$ cat config.mk
export PLATFORM = ihp-sg13g2
export DESIGN_NAME = opcode_prefetch_queue
export DESIGN_NICKNAME = d
export VERILOG_FILES = /design/src/rtl/fetch_pkg.sv /design/src/rtl/opcode_fifo.sv /design/src/rtl/opcode_prefetch_queue.sv
export SDC_FILE = /design/constraint.sdc
export NUM_CORES = 1
export LEC_CHECK = 0
export BUFFER_PORTS_ARGS = -buffer_cell sg13g2_buf_2
export CORE_UTILIZATION = 55
export CTS_BUF_LIST = sg13g2_buf_4 sg13g2_buf_8
export DETAILED_ROUTE_END_ITERATION = 10
export GPL_TIMING_DRIVEN = 0
export PLACE_DENSITY = 0.77
export SLEW_MARGIN = 20
export SYNTH_ARGS = -nofsm -noshare
export SYNTH_HDL_FRONTEND = slang
export SYNTH_HIERARCHICAL = 1
export SYNTH_SLANG_ARGS = --single-unit
$ cat constraint.sdc
create_clock -name clk -period 3 [get_ports clk]
set_input_delay 0.3 -clock clk [delete_from_list [all_inputs] [get_ports clk]]
set_output_delay 0.3 -clock clk [all_outputs]
set_load 0.005 [all_outputs]
$ cat src/rtl/fetch_pkg.sv
// Shared types and helpers for the opcode prefetch queue.
package fetch_pkg;

  // Fetch FSM states.
  typedef enum logic [1:0] {
    StIdle,
    StFetch,
    StFull
  } fetch_state_e;

  // Byte-order selectors for the BIG_ENDIAN parameter.
  localparam bit LittleEndian = 1'b0;
  localparam bit BigEndian    = 1'b1;

  // Width of an occupancy counter that must be able to hold the value depth.
  function automatic int unsigned level_width(input int unsigned depth);
    return $clog2(depth) + 1;
  endfunction

endpackage

$ cat src/rtl/opcode_fifo.sv
// Synchronous FIFO holding assembled opcodes and their fetch addresses.
module opcode_fifo import fetch_pkg::*; #(
  parameter int unsigned DEPTH      = 4,
  parameter int unsigned DATA_WIDTH = 8
) (
  input  logic                          clk_i,
  input  logic                          rst_ni,
  input  logic                          clear_i,
  input  logic                          push_i,
  input  logic [DATA_WIDTH-1:0]         wdata_i,
  input  logic                          pop_i,
  output logic [DATA_WIDTH-1:0]         rdata_o,
  output logic                          full_o,
  output logic                          empty_o,
  output logic [level_width(DEPTH)-1:0] level_o
);

  localparam int unsigned PtrW = $clog2(DEPTH);
  localparam int unsigned LvlW = level_width(DEPTH);

  logic [DATA_WIDTH-1:0] mem_q [DEPTH];
  logic [DATA_WIDTH-1:0] mem_d [DEPTH];
  logic [PtrW-1:0]       wptr_q, wptr_d, rptr_q, rptr_d;
  logic [LvlW-1:0]       cnt_q, cnt_d;
  logic                  do_push, do_pop;

  assign full_o   = (cnt_q == LvlW'(DEPTH));
  assign empty_o  = (cnt_q == '0);
  assign level_o  = cnt_q;
  assign rdata_o  = mem_q[rptr_q];
  assign do_push  = push_i && !full_o;
  assign do_pop   = pop_i && !empty_o;

  // Pointer, count and storage update; clear wins over push and pop.
  always_comb begin
    mem_d  = mem_q;
    wptr_d = wptr_q;
    rptr_d = rptr_q;
    cnt_d  = cnt_q;
    if (clear_i) begin
      wptr_d = '0;
      rptr_d = '0;
      cnt_d  = '0;
    end else begin
      if (do_push) begin
        mem_d[wptr_q] = wdata_i;
        wptr_d        = wptr_q + 1'b1;
      end
      if (do_pop) begin
        rptr_d = rptr_q + 1'b1;
      end
      case ({do_push, do_pop})
        2'b10:   cnt_d = cnt_q + 1'b1;
        2'b01:   cnt_d = cnt_q - 1'b1;
        default: cnt_d = cnt_q;
      endcase
    end
  end

  // State registers; storage is reset so the head reads zero out of reset.
  always_ff @(posedge clk_i or negedge rst_ni) begin
    if (!rst_ni) begin
      mem_q  <= '{default: '0};
      wptr_q <= '0;
      rptr_q <= '0;
      cnt_q  <= '0;
    end else begin
      mem_q  <= mem_d;
      wptr_q <= wptr_d;
      rptr_q <= rptr_d;
      cnt_q  <= cnt_d;
    end
  end

endmodule

$ cat src/rtl/opcode_prefetch_queue.sv
// Fetch-stage prefetch queue: byte fetch FSM, opcode assembler and opcode FIFO.
module opcode_prefetch_queue import fetch_pkg::*; #(
  parameter int unsigned ADDRESS_WIDTH = 32,
  parameter int unsigned WORD_BYTES    = 4,
  parameter int unsigned DEPTH         = 4,
  parameter bit          BIG_ENDIAN    = 1'b1
) (
  input  logic                          clk,
  input  logic                          reset,
  input  logic                          enable,
  input  logic [ADDRESS_WIDTH-1:0]      ip,
  input  logic                          flush,
  input  logic [7:0]                    ramData,
  input  logic                          ramBusy,
  output logic                          request,
  output logic [ADDRESS_WIDTH-1:0]      address,
  output logic [8*WORD_BYTES-1:0]       opcode,
  output logic [ADDRESS_WIDTH-1:0]      opcodeAddress,
  output logic                          opcodeValid,
  input  logic                          opcodeReady,
  output logic [level_width(DEPTH)-1:0] level,
  output logic                          busy
);

  localparam int unsigned OpW  = 8 * WORD_BYTES;
  localparam int unsigned CntW = 4;
  localparam int unsigned LvlW = level_width(DEPTH);

  fetch_state_e             state_q, state_d;
  logic [CntW-1:0]          byte_cnt_q, byte_cnt_d;
  logic [ADDRESS_WIDTH-1:0] addr_q, addr_d;
  logic [ADDRESS_WIDTH-1:0] word_start_q, word_start_d;
  logic [OpW-1:0]           asm_q, asm_d;

  logic                     beat, last_beat, pop;
  logic                     fifo_full, fifo_empty;
  logic [LvlW-1:0]          fifo_level;
  logic [OpW-1:0]           push_word;
  logic [ADDRESS_WIDTH-1:0] push_addr;

  assign request     = (state_q == StFetch);
  assign address     = addr_q;
  assign busy        = request || (byte_cnt_q != '0);
  assign opcodeValid = !fifo_empty;
  assign level       = fifo_level;

  // A beat offered at a word boundary while enable is low is ignored so fetch
  // can stop cleanly; reads have no side effects, so it is simply refetched.
  assign beat      = request && !ramBusy && !flush && (enable || (byte_cnt_q != '0));
  assign last_beat = beat && (byte_cnt_q == CntW'(WORD_BYTES - 1));
  assign pop       = opcodeValid && opcodeReady && !flush;
  // For single-byte words the start address is the current beat address.
  assign push_addr = (byte_cnt_q == '0) ? addr_q : word_start_q;

  // Insert the incoming byte into its slot of the word under assembly.
  always_comb begin
    push_word = asm_q;
    for (int unsigned i = 0; i < WORD_BYTES; i++) begin
      if (byte_cnt_q == CntW'((BIG_ENDIAN == BigEndian) ? (WORD_BYTES - 1 - i) : i)) begin
        push_word[i*8 +: 8] = ramData;
      end
    end
  end

  // Next-state logic for the FSM, byte counter and address counter.
  always_comb begin
    state_d      = state_q;
    byte_cnt_d   = byte_cnt_q;
    addr_d       = addr_q;
    word_start_d = word_start_q;
    asm_d        = asm_q;
    if (flush) begin
      byte_cnt_d   = '0;
      addr_d       = ip;
      word_start_d = ip;
      state_d      = enable ? StFetch : StIdle;
    end else begin
      if (beat) begin
        asm_d      = push_word;
        addr_d     = addr_q + 1'b1;
        byte_cnt_d = last_beat ? '0 : byte_cnt_q + 1'b1;
        if (byte_cnt_q == '0) begin
          word_start_d = addr_q;
        end
      end
      unique case (state_q)
        StIdle: begin
          if (enable) begin
            addr_d       = ip;
            word_start_d = ip;
            byte_cnt_d   = '0;
            // Queue may still be full from before fetch was stopped.
            state_d      = fifo_full ? StFull : StFetch;
          end
        end
        StFetch: begin
          if (last_beat && !pop && (fifo_level == LvlW'(DEPTH - 1))) begin
            state_d = StFull;
          end else if (!enable && (byte_cnt_d == '0)) begin
            state_d = StIdle;
          end
        end
        StFull: begin
          if (!enable) begin
            state_d = StIdle;
          end else if (!fifo_full) begin
            state_d = StFetch;
          end
        end
        default: state_d = StIdle;
      endcase
    end
  end

  // Fetch state registers.
  always_ff @(posedge clk or negedge reset) begin
    if (!reset) begin
      state_q      <= StIdle;
      byte_cnt_q   <= '0;
      addr_q       <= '0;
      word_start_q <= '0;
      asm_q        <= '0;
    end else begin
      state_q      <= state_d;
      byte_cnt_q   <= byte_cnt_d;
      addr_q       <= addr_d;
      word_start_q <= word_start_d;
      asm_q        <= asm_d;
    end
  end

  opcode_fifo #(
    .DEPTH      (DEPTH),
    .DATA_WIDTH (ADDRESS_WIDTH + OpW)
  ) u_fifo (
    .clk_i   (clk),
    .rst_ni  (reset),
    .clear_i (flush),
    .push_i  (last_beat),
    .wdata_i ({push_addr, push_word}),
    .pop_i   (pop),
    .rdata_o ({opcodeAddress, opcode}),
    .full_o  (fifo_full),
    .empty_o (fifo_empty),
    .level_o (fifo_level)
  );

endmodule

[Yosys cells after proc, flatten, opt, wreduce, memory -nomap -nowiden]
Index checks and enable logic that the tools add are counted.
Storage, ports and cells
  output and inout bits: 102
  register bits: 365
Operators by class
  $add $sub $neg: 6
  order comparisons: 3
  reduce and logical (&&, ||, !) cells: 31
  bitwise operators: 3
  equality and inequality tests: 12
  multiplexer cells: 40
Operators by type and width (number)
  32-bit two-way mux: 9
  256-bit bitwise mux: 1
  64-bit two-way mux: 3
  64-bit binary-select mux with 2-bit select: 1
  64-bit demux with 2-bit select: 1
  32-bit by 1-bit adder with 32-bit output (second input constant): 1
  8-bit two-way mux: 4
  4-bit two-way mux: 6
  2-bit two-way mux: 11
  1-bit logical AND: 12
  4-bit by 2-bit equality test with 1-bit output (second input constant): 2
  4-bit zero test: 2
  3-bit greater-or-equal comparator (second input constant): 2
  1-bit zero test: 6
  2-bit inverter with 3-bit output: 2
  2-bit case mux with 3 select lines: 1
  3-bit case mux with 2 select lines: 1
  2-bit by 1-bit adder with 2-bit output (second input constant): 2
  4-bit by 1-bit adder with 4-bit output (second input constant): 1
  2-bit by 1-bit equality test with 1-bit output (second input constant): 2
  2-bit equality test (second input constant): 2
  4-bit by 1-bit equality test with 1-bit output (second input constant): 1
  4-bit by 2-bit inequality test with 1-bit output (second input constant): 1
  4-bit inequality test (second input constant): 1
  17 further kinds: 20

[Depth between registers and ports, before layout]
Gate-level depths: netlist of the first run.
  word-level depth: 14
  gate-level depth with buffers: 13
  mapped depth without buffers: 7

[Cells and area by module]
Netlist of the first run, hierarchy kept.
Modules (own cells, without submodules)
  opcode_fifo: area an instance 21431.7 µm², times used 1, cells each 675
  opcode_prefetch_queue: area an instance 10715.8 µm², times used 1, cells each 573

[Worst setup path before layout of the first run]
Ideal clock, no wire load.
  path kind: input -> register
  start: in flush
  end: reg u_fifo/mem_q[10] in the netlist's numbering
  slack: 1245 ps
  path buffers: 5
  arrival time: 1638 ps
  stages on the path: 12
  library setup time: 118 ps
  cell sequence: buf_2 > nor2_1 > and2_1 > buf_1 > buf_2 > and2_1 > inv_8 > a21oi_2 > nand4_1 > buf_8 > buf_16 > mux2_1
Between the ends
  longest elaborated chain between the ends: 6
  elaborated cells between the ends (all ways): 7
  those cells by class: bitwise: 1; reduce/logical: 6
Ends and longest elaborated chain
  start: declaration: line opcode_prefetch_queue.sv:12  | input logic flush,
  1-bit zero test: line opcode_prefetch_queue.sv:49  | assign beat = request && !ramBusy && !flush && (enable || (byte_cnt_q != '0));
  1-bit logical AND (2 in series): line opcode_prefetch_queue.sv:49
  1-bit logical AND: line opcode_prefetch_queue.sv:50  | assign last_beat = beat && (byte_cnt_q == CntW'(WORD_BYTES - 1));
  via last_beat: line opcode_prefetch_queue.sv:35  | logic beat, last_beat, pop;
  1-bit logical AND: line opcode_fifo.sv:31  | assign do_push = push_i && !full_o;
  2-bit AND reduction (no source line)
  end signal: assignment: line opcode_fifo.sv:68  | mem_q <= mem_d;
  end: declaration: line opcode_fifo.sv:21  | logic [DATA_WIDTH-1:0] mem_q [DEPTH];
The timed path passes the listed nets, and every way through them passes these cells.
A chain may end at the register's enable or synchronous reset.

[Worst setup path after layout of the first run]
  start: reg byte_cnt_q[0]
  end: reg u_fifo/mem_q[48] in the netlist's numbering
Between the ends
  longest elaborated chain between the ends: 6
  elaborated cells between the ends (all ways): 10
  those cells by class: eq/ne: 1; mux: 2; reduce/logical: 7
Ends and longest elaborated chain
  start: declaration: line opcode_prefetch_queue.sv:30  | logic [CntW-1:0] byte_cnt_q, byte_cnt_d;
  start signal: assignment: line opcode_prefetch_queue.sv:125  | byte_cnt_q <= byte_cnt_d;
  4-bit nonzero test: line opcode_prefetch_queue.sv:49
  1-bit logical OR: line opcode_prefetch_queue.sv:49
  1-bit logical AND: line opcode_prefetch_queue.sv:49
  1-bit logical AND (*): line opcode_prefetch_queue.sv:50
  via last_beat: line opcode_prefetch_queue.sv:35
  1-bit logical AND (*): line opcode_fifo.sv:31
  2-bit AND reduction (no source line) (*)
The timed path passes the listed nets; every way through them passes the cells marked *.

==> summary.txt, run 1 <==
Route
  – Routed vias: roughly 11000
  – First-pass detailed-route iteration total: 5
  – Final ANT Viol Nets: 0
  – Drt via density: 7.10
  – DR DRC count: 0
  – Starting DRT DRC Count: 592
  – Routed WL: 63700 um
  – Drt wl/cell: 39.9 um

Finish
  – Most frequent cells in the layout: mux2_1 (367), dfrbpq_1 (365), buf_1 (179)
  – Share of cells above drive strength 1: 17.8%
  – Fillers: 2617
  – Commonest non-fill, non-tap cell in the layout: mux2_1
  – Fin util: 62.4%
  – Layout area overhead: 11.7%
  – ANT cells: 0
  – Final nets: 1643

Setup path
  – Critical Path Sink Type: flop
  – Worst reg2reg startpoint: byte_cnt_q[0]$_DFF_PN0_
  – Critical path class: flop to flop
  – Startpoint types: flop
  – Crit path DAT: about 3000 ps
  – Req. time, crit path: 3180 ps
  – Setup crit start: byte_cnt_q[0]$_DFF_PN0_
  – Critical Path Fanout Max: 8

Synthesis
  – XOR/XNOR Fraction of Synth Area: 1.40%
  – Synth Cell Area: roughly 32000 sq um
  – Simple-Gate Fraction of Synth Area: around 6.3%
  – Share of the synthesized area in the top cell type: 55.6%
  – Compound-gate portion of the synthesized area: 2.82%
  – Synth top area cells: dfrbpq_1 (56%), mux2_1 (21%), mux4_1 (7.6%)
  – Yosys reg bits: 365
  – Mean Syn Cell Area: 25.8 sq um
  – Synth Warn #: 4
  – Synth cell types: 37
  – Syn nets: 1294
  – Leading area contributor after synthesis: dfrbpq_1
  – Seq/Total Area, Yosys: 55.6%
  – Mapped Cells: 1248
  – Proportion of synthesized area in mux cells: 28.5%
  – Largest family of logic cells by synthesized area: multiplexers

Global route
  – Tot GR Track Use: 10.8%
  – Initial antenna violation count: 0
  – Vias in the first global route: 12400
  – First-pass GRT wire length: 95400 um
  – Gr ovfl total: 0
  – Largest net degree at the start of global routing: 9

CTS
  – Root Driver: buf_8
  – # H-tree levels: 3
  – Clock latency at the later pin of the worst-skew pair: 300 ps
  – Post-CTS Resized: 0
  – Setup bufs post-CTS: 0
  – CTS tree: built
  – CTS Sinks: 365
  – CTS Buffer Depth: 3
  – Clock transition at the registers of the reported paths: about 30 ps
  – Num CTS Buffers: 55
  – Hold_buf cts: 0

STA
  – Final setup fails: 0
  – Pins over their fanout limit: 0
  – Final critical-path share of the clock period: 94.2%
  – Final WS setup: 173 ps
  – Slew HR: 76.4%
  – Min cycle time layout: 2830 ps
  – Max Fclk: 354 MHz
  – Final hold viol count: 0
  – RSZ-0062 raised after global routing: false
  – Actual slew at the worst max-slew pin: 592 ps
  – Setup Skew: 13.1 ps
  – Hold slack final: 174 ps
  – Pins over their slew limit: 0

Power and ir drop
  – Leakage Power: 1610 nW
  – Power Dens Cells: 275 nW/um^2
  – Peak supply drop: 0.00525 V

Floorplanning
  – Die Width: 277 um
  – Num tapcells: 0
  – Starting density of the core: 55.9%
  – I/O pin count: 148
  – Core region area: about 57000 sq um
  – Die area: 76600 sq um
  – Die H: 277 um
  – Rows: 63

Placed design
  – Place WS: roughly 180 ps
  – Port Buffers: around 150
  – Gpl congestion: 0.552
  – DP HPWL: just under 50000 um

Flow run
  – Maxcap violations: 0

Hold path
  – Worst Hold Launch: ip[17]
  – Worst min path class: primary input to flop

Status
  – Run status: finished clean
final cells by class:
class / instances / area (sq um) / share of cell area [%]
plain buffers: 103 / 1620 / 4.51
clock buffers: 58 / 1370 / 3.81
inverters: 13 / 83.5 / 0.232
multi-input cells: 767 / 12600 / 35.0
flip-flops and latches: 365 / 17900 / 49.8
repair buffers: 292 / 2380 / 6.64
state kept, by name, indices dropped and copies added, names as in the netlist:
signal / flops
address: 32
u_fifo/wptr_q: 2
u_fifo/level_o: 3
u_fifo/rptr_q: 2
state_q: 2
asm_q: 32
u_fifo/mem_q: 256
word_start_q: 32
byte_cnt_q: 4
stage by stage:
stage	power [mW]	TNS [ps]	cells	cell area (sq um)
after detailed placement	7.31	0	1540	34500
after global routing	10.1	0	1598	35900
after CTS	9.86	0	1598	35900
final	9.86	0	1598	35900
after global placement	7.34	-654340	1394	33500
after floorplan	7.05	0	1248	32100
worst paths after layout:
path,cells past startpoint,endpoint,slack [ps]
setup reg to reg,14,u_fifo/mem_q[48]$_DFFE_PN0P_,170
hold reg to reg,1,u_fifo/mem_q[223]$_DFFE_PN0P_,320
hold / removal,3,address[17]$_DFF_PN0_,170
setup / recovery,14,u_fifo/mem_q[48]$_DFFE_PN0P_,170
max in group asynchronous,6,u_fifo/mem_q[97]$_DFFE_PN0P_,1650
min in group asynchronous,3,word_start_q[3]$_DFF_PN0_,590
synth_stat cells (all sizes together):
cell / count
nor4: 16
nand2: 44
a21oi: 9
a22oi: 2
nand2b: 5
inv: 13
nor3: 9
and2: 19
xnor2: 25
mux2: 371
and3: 9
or2: 1
a221oi: 1
or4: 8
a21o: 1
o21ai: 85
xor2: 6
nor2b: 6
nand4: 14
and4: 7
dfrbpq: 365
or3: 1
buf: 103
nand3: 17
nor2: 18
nand3b: 29
mux4: 64
report_power, final:
part	switching, mW	internal [mW]
combinational	0.284	0.192
sequential	0.0662	6.71
clock	1.19	1.42
critical path, cell delays in order, from the launching register on:
cell and delay, ps:
dfrbpq_1 170, buf_4 90, buf_1 200, and3_1 170, buf_2 90, buf_1 250, and2_1 260, inv_8 50
a21oi_2 120, nand4_1 180, buf_8 130, buf_1 380, buf_16 180, buf_1 230, mux2_1 190
per-layer routing:
metal   up-vias  wire length [um]  share of wire [%]  track usage (%)
Metal3      199             29200                 46             17.6
Metal5        -                 0                  0                0
Metal4        0              1410                2.2            0.208
Metal1     5658                 -                  -                -
Metal2     5491             33200                 52             26.0
cells by family (layout without fill, tap and decap cells):
| logic type | count (synthesis) | after routing |
|---|---|---|
| xor gates and xnor gates | 31 | 31 |
| AOI/OAI and AO/OA | 98 | 98 |
| DFF | 365 | 365 |
| and+or+nand+nor | 203 | 203 |
| muxes | 435 | 435 |
| buffers and inverters | 116 | 466 |
(Power assumes the default switching activity.)
==> run 2: changes to the inputs <==
--- a/config.mk
+++ b/config.mk
@@ -5,12 +5,12 @@
 export SDC_FILE = /design/constraint.sdc
 export NUM_CORES = 1
 export LEC_CHECK = 0
-export BUFFER_PORTS_ARGS = -buffer_cell sg13g2_buf_2
+export BUFFER_PORTS_ARGS = -buffer_cell sg13g2_buf_4
 export CORE_UTILIZATION = 55
 export CTS_BUF_LIST = sg13g2_buf_4 sg13g2_buf_8
 export DETAILED_ROUTE_END_ITERATION = 10
 export GPL_TIMING_DRIVEN = 0
-export PLACE_DENSITY = 0.77
+export PLACE_DENSITY = 0.85
 export SLEW_MARGIN = 20
 export SYNTH_ARGS = -nofsm -noshare
 export SYNTH_HDL_FRONTEND = slang
==> constraint.sdc (replaced) <==
create_clock -name clk -period 3 [get_ports clk]
set_input_delay 0.3 -clock clk [delete_from_list [all_inputs] [get_ports clk]]
set_output_delay 0.3 -clock clk [all_outputs]
set_load 0.1 [all_outputs]
==> run 2 against run 1 <==
  * Cell area is 2.2% higher
  * Clock skew barely moved
  * Worst setup slack improved by 13 ps
  * Total power grew 2.1%
  * Die area is the same
  * Flip-flop and latch count stayed put
  * Cell count about the same
  * Non-clock buffer count grew 1
  * Global-route usage is 0.27 points higher
  * Clock-buffer cell count unchanged
  * Via count grew 2.3%
  * Utilization rose by 1.4 points
==> summary.txt, run 2 (synthesized netlist as in run 1, its figures left out) <==
STA
  – Final critical-path share of the clock period: 93.8% (-0.45 points)
  – Min cycle time layout: 2810 ps (-13.4 ps)
  – Final setup fails: 0 (unchanged)
  – Pins over their fanout limit: 0 (unchanged)
  – Actual slew at the worst max-slew pin: 573 ps (-18.3 ps)
  – Final TNS setup: 0 ps (unchanged)
  – Pins over their slew limit: 0 (unchanged)
  – RSZ-0062 raised after global routing: false
  – Slew HR: 77.1% (+0.73 points)
  – Hold slack final: 166 ps (-7.41 ps)
  – Setup Skew: 13.2 ps (+0.156 ps)
  – Max Fclk: 355 MHz (+0.48%)
  – Final hold viol count: 0 (unchanged)

Status
  – Run status: finished clean

CTS
  – # H-tree levels: 3 (unchanged)
  – CTS Buffer Depth: 3 (unchanged)
  – Num CTS Buffers: 55 (unchanged)
  – Hold_buf cts: 0 (unchanged)
  – Clock transition at the registers of the reported paths: 30 ps (about the same)
  – Root Driver: buf_8
  – CTS tree: built
  – Post-CTS Resized: 0 (unchanged)
  – Clock latency at the later pin of the worst-skew pair: 300 ps (about the same)
  – Setup bufs post-CTS: 0 (unchanged)
  – CTS Sinks: 365 (unchanged)

Global route
  – First-pass GRT wire length: 97300 um (+2.1%)
  – Tot GR Track Use: 11.0% (+0.27 points)
  – Vias in the first global route: 12300 (-0.35%)
  – Gr ovfl total: 0 (unchanged)
  – Initial antenna violation count: 0 (unchanged)
  – Largest net degree at the start of global routing: 9 (unchanged)

Hold path
  – Hold Path Depth: 3 (unchanged)
  – Min-Delay Endpoint: address[17]$_DFF_PN0_
  – Worst min path class: primary input to flop
  – Worst Hold Launch: ip[17]

Finish
  – Share of cells above drive strength 1: 17.8% (about the same)
  – Multi-input gate area: 12600 sq um (unchanged)
  – Final instance area: 36700 sq um (+2.2%)
  – Layout area overhead: 14.2%
  – Most frequent cells in the layout: mux2_1 (367), dfrbpq_1 (365), buf_1 (180)
  – Final nets: 1644 (+0.061%)
  – Commonest non-fill, non-tap cell in the layout: mux2_1
  – Fillers: 2508 (-4.2%)
  – ANT cells: 0 (unchanged)
  – Biggest register: u_fifo/mem_q
  – Max reg flops: 256 (unchanged)
  – Register area: 17900 sq um (unchanged)

Placed design
  – Port Buffers: 146 (unchanged)
  – Gpl congestion: 0.556 (+0.89%)
  – DP HPWL: 50500 um (+2.4%)
  – Placed Area: 35300 sq um (+2.3%)

Setup path
  – Most used cell along the critical path: buf_1
  – Req. time, crit path: 3180 ps (about the same)
  – Critical Path Fanout Max: 8 (unchanged)
  – CP Cell Sequence: nor2b_2 > and2_1 > buf_1 > buf_2 > buf_1 > and2_1 > inv_8 > a21oi_2 > nand4_1 > buf_8 > buf_1 > buf_16 > buf_1 > mux2_1
  – CP peak stage delay: 370 ps (about the same)
  – Startpoint types: flop
  – R2R depth: 14 (unchanged)
  – Worst reg2reg startpoint: state_q[0]$_DFFE_PN0P_
  – Reg2reg setup slack: 190 ps (about the same)
  – Critical Path Sink Type: flop
  – Crit path DAT: 2990 ps (about the same)
  – CP top delay family: buffers and inverters
  – Reg-to-Reg End: u_fifo/mem_q[42]$_DFFE_PN0P_
  – Critical path buffer and inverter count: 8 (-1)
  – Critical path class: flop to flop
  – Slowest-stage cell, CP: buf_1

Route
  – DR DRC count: 0 (unchanged)
  – Final ANT Viol Nets: 0 (unchanged)
  – Drt via density: 7.26 (+2.2%)
  – Routed vias: 11600 (+2.3%)
  – Starting DRT DRC Count: 718 (+21%)
  – First-pass detailed-route iteration total: 5 (unchanged)
  – Routed WL: 65400 um (+2.5%)
  – Drt wl/cell: 40.9 um (+2.5%)

Floorplanning
  – Die Width: 277 um (unchanged)
  – Num tapcells: 0 (unchanged)
  – Die area: 76600 sq um (unchanged)
  – Core region area: 57500 sq um (unchanged)
  – Die H: 277 um (unchanged)
  – I/O pin count: 148 (unchanged)
  – Starting density of the core: 55.9% (unchanged)
  – Rows: 63 (unchanged)

Power and ir drop
  – Peak supply drop: 0.00378 V (-28%)
  – Leakage Power: 1600 nW (-0.85%)
  – Power Dens Cells: 274 nW/um^2 (-0.18%)

Flow run
  – Maxcap violations: 0 (unchanged)
[run 2: cell count changes in the layout (fill, tap and decap cells not counted)]
cell   previous run  this run
buf_1           179       180
buf_2           167        21
buf_4            18       164
[run 2: cell type report]
class / count / area share [%]
multi-input cells: 767 / 34.2
clock buffers: 58 / 3.73
flip-flops and latches: 365 / 48.7
repair buffers: 293 / 8.68
plain buffers: 103 / 4.41
inverters: 13 / 0.227
[run 2: metal layers]
layer	global-route usage [%]	wire length [um]
Metal5	0	54
Metal2	27.4	34500
Metal3	17.5	29100
Metal4	0.185	1690
[run 2: how the worst max path moves through the flow]
stage | from | end | slack [ps] | cells after the start
after floorplan | state_q[0]$_DFFE_PN0P_ | u_fifo/mem_q[10]$_DFFE_PN0P_ | 1040 | 11
after global placement | reset | u_fifo/mem_q[11]$_DFFE_PN0P_ | 120 | 1
after detailed placement | flush | u_fifo/mem_q[42]$_DFFE_PN0P_ | 140 | 15
after CTS | byte_cnt_q[2]$_DFF_PN0_ | u_fifo/mem_q[42]$_DFFE_PN0P_ | 190 | 14
after global routing | state_q[0]$_DFFE_PN0P_ | u_fifo/mem_q[42]$_DFFE_PN0P_ | 5 | 14
final | state_q[0]$_DFFE_PN0P_ | u_fifo/mem_q[42]$_DFFE_PN0P_ | 190 | 14
[run 2: where the power goes]
part	switching [mW]	total (mW)	internal, mW
clock	1.19	2.61	1.42
combinational	0.442	0.668	0.226
sequential	0.0737	6.78	6.71
[run 2: per-stage QoR]
step	setup slack, ps	std cells	power [mW]	util (%)
final	187	1599	10.1	63.8
after global routing	5.09	1599	10.3	63.8
after CTS	193	1599	10.0	63.8
after detailed placement	138	1541	7.50	61.5
after global placement	124	1394	7.48	59.6
after floorplan	1040	1248	7.21	-
[run 2: tightest hold or removal path: stages]
cell and delay (ps):
buf_4 60, nand2_1 40, o21ai_1 40
==> run 3: changes to the inputs <==
--- a/config.mk
+++ b/config.mk
@@ -6,10 +6,12 @@
 export NUM_CORES = 1
 export LEC_CHECK = 0
 export BUFFER_PORTS_ARGS = -buffer_cell sg13g2_buf_4
+export CORE_ASPECT_RATIO = 0.75
 export CORE_UTILIZATION = 55
 export CTS_BUF_LIST = sg13g2_buf_4 sg13g2_buf_8
 export DETAILED_ROUTE_END_ITERATION = 10
 export GPL_TIMING_DRIVEN = 0
+export MAX_ROUTING_LAYER = Metal4
 export PLACE_DENSITY = 0.85
 export SLEW_MARGIN = 20
 export SYNTH_ARGS = -nofsm -noshare
==> run 3 against run 2 <==
  * Sequential share of layout area hardly changed
  * Die area is 0.23% higher
  * Register-to-register slack worse by 20 ps
  * Clock-buffer cell count stayed put
  * Highest routed layer is now Metal4
  * Critical path depth is 1 higher
  * Largest power group unchanged
  * Clock power hardly changed
  * Global-route usage is 4.4 points higher
  * Worst setup slack worse by 19 ps
  * Fmax is 0.68% lower
==> summary.txt, run 3 (synthesized netlist as in run 1, its figures left out) <==
Status
  – Run status: finished clean

Route
  – Starting DRT DRC Count: 676 (-5.8%)
  – Routed WL: 65500 um (+0.22%)
  – Routed length on Metal3: 31300 um (+7.4%)
  – Routed vias: 11600 (-0.28%)
  – Drt wl/cell: 41.1 um (+0.41%)
  – DR DRC count: 0 (unchanged)
  – Max layer used: Metal4
  – First-pass detailed-route iteration total: 4 (-1)
  – Drt via density: 7.25 (about the same)
  – Final ANT Viol Nets: 0 (unchanged)
  – Routed Metal4 length: 2280 um (+35%)
  – DRT Metal2 WL: 32000 um (-7.3%)

Setup path
  – CP Cell Sequence: nor2b_2 > and2_1 > buf_1 > buf_2 > buf_1 > and2_1 > inv_8 > a21oi_2 > nand3_1 > buf_1 > buf_8 > buf_1 > buf_8 > buf_1 > mux2_1
  – Startpoint types: flop
  – Most used cell along the critical path: buf_1
  – Reg2reg setup slack: 170 ps (-20 ps)
  – Crit path DAT: 3000 ps (about the same)
  – Critical Path Fanout Max: 8 (unchanged)
  – Critical path class: flop to flop
  – Req. time, crit path: 3170 ps (about the same)
  – Slowest-stage cell, CP: and2_1
  – Critical Path Sink Type: flop
  – CP peak stage delay: 300 ps (-70 ps)

STA
  – Final WS setup: 168 ps (-19.2 ps)
  – Pins over their fanout limit: 0 (unchanged)
  – Setup Skew: 14.1 ps (+0.836 ps)
  – Max Fclk: 353 MHz (-0.68%)
  – Final critical-path share of the clock period: 94.4% (+0.64 points)
  – Min cycle time layout: 2830 ps (+19.2 ps)
  – Final setup fails: 0 (unchanged)
  – Final hold viol count: 0 (unchanged)
  – Actual slew at the worst max-slew pin: 471 ps (-102 ps)
  – Pins over their slew limit: 0 (unchanged)
  – RSZ-0062 raised after global routing: false
  – Slew HR: 81.2% (+4.1 points)

Placed design
  – Gpl congestion: 0.612 (+10%)
  – Port Buffers: 146 (unchanged)
  – Place WS: -37.2 ps (-175 ps)
  – Placed Area: 35300 sq um (about the same)
  – DP HPWL: 50800 um (+0.67%)

Global route
  – Largest net degree at the start of global routing: 9 (unchanged)
  – Gr ovfl total: 0 (unchanged)
  – Initial antenna violation count: 0 (unchanged)
  – First-pass GRT wire length: 98900 um (+1.6%)
  – Vias in the first global route: 12700 (+3.3%)
  – Tot GR Track Use: 15.4% (+4.4 points)

Floorplanning
  – Die area: 76800 sq um (+0.23%)
  – Die Width: 314 um (+14%)
  – Rows: 55 (-13%)
  – Num tapcells: 0 (unchanged)
  – Die H: 244 um (-12%)
  – Core region area: 58000 sq um (+0.84%)
  – I/O pin count: 148 (unchanged)
  – Starting density of the core: 55.4% (-0.47 points)

Finish
  – Biggest register: u_fifo/mem_q
  – Final instance area: 36700 sq um (about the same)
  – Share of cells above drive strength 1: 17.9% (+0.096 points)
  – Most frequent cells in the layout: mux2_1 (367), dfrbpq_1 (365), buf_1 (176)
  – Max reg flops: 256 (unchanged)
  – ANT cells: 0 (unchanged)
  – Commonest non-fill, non-tap cell in the layout: mux2_1
  – Final nets: 1641 (-0.18%)
  – Layout area overhead: 14.1% (about the same)

Hold path
  – Worst min path class: primary input to flop

CTS
  – Hold_buf cts: 0 (unchanged)
  – Setup bufs post-CTS: 0 (unchanged)
  – CTS tree: built
  – Clock latency at the later pin of the worst-skew pair: 300 ps (about the same)
  – # H-tree levels: 3 (unchanged)
  – CTS Sinks: 365 (unchanged)
  – CTS Buffer Depth: 3 (unchanged)
  – Num CTS Buffers: 55 (unchanged)
  – Root Driver: buf_8
  – Clock transition at the registers of the reported paths: 40 ps (about the same)

Power and ir drop
  – Power Dens Cells: 274 nW/um^2 (about the same)
  – Peak supply drop: 0.00475 V (+26%)
  – Leakage Power: 1620 nW (+1.4%)

Flow run
  – Maxcap violations: 0 (unchanged)
==> run 3: worst max-delay path: cells and delay by family (launching register included) <==
family	cells	cell delay, ps
flip-flops	1	210
multiplexers	1	200
buffers and inverters	9	1350
AND/OR/NAND/NOR	4	800
AO/OA/AOI/OAI	1	140
==> run 3: worst paths after layout <==
kind	startpoint	endpoint	depth (start not counted)
min reg2reg	u_fifo/mem_q[24]$_DFFE_PN0P_	u_fifo/mem_q[24]$_DFFE_PN0P_	1
min	ip[17]	address[17]$_DFF_PN0_	3
max	state_q[0]$_DFFE_PN0P_	u_fifo/mem_q[176]$_DFFE_PN0P_	15
max in group asynchronous	reset	u_fifo/mem_q[245]$_DFFE_PN0P_	6
min in group asynchronous	reset	u_fifo/mem_q[85]$_DFFE_PN0P_	4
max reg2reg	state_q[0]$_DFFE_PN0P_	u_fifo/mem_q[176]$_DFFE_PN0P_	15
==> run 3: stage by stage <==
step                      setup TNS [ps]  cells  hold WS, ps  utilization, %  total power [mW]
after global routing                   0   1596          142            63.3              10.3
after global placement                 0   1394          308            59.1              7.48
final                                  0   1596          167            63.3              10.0
after detailed placement            -262   1538          310            60.9              7.50
after floorplan                        0   1248          299               -              7.21
after CTS                              0   1596          139            63.3              10.0
==> run 3: cell type report <==
type                    instances  area, sq um
plain buffers                 103         1620
clock buffers                  58         1370
fillers                      2588        21300
inverters                      13         83.5
multi-input cells             767        12600
flip-flops and latches        365        17900
repair buffers                290         3170
==> run 3: timing repair <==
| item | in CTS | in global routing |
|---|---|---|
| endpoints found under the hold margin | 0 | 0 |
| gates resized for setup | 0 | 1 |
| endpoints found under the setup margin | 0 | 46 |
==> run 3: power by group <==
group	internal (mW)	total, mW	switching, mW
registers	6.71	6.78	0.0712
clock network	1.42	2.60	1.18
logic	0.225	0.668	0.442
==> run 3: metal layers <==
| layer | vias to the layer above | track usage (%) |
|---|---|---|
| Metal3 | 310 | 19.0 |
| Metal5 | - | - |
| Metal2 | 5621 | 25.9 |
| Metal1 | 5642 | - |
| Metal4 | 0 | 0.323 |
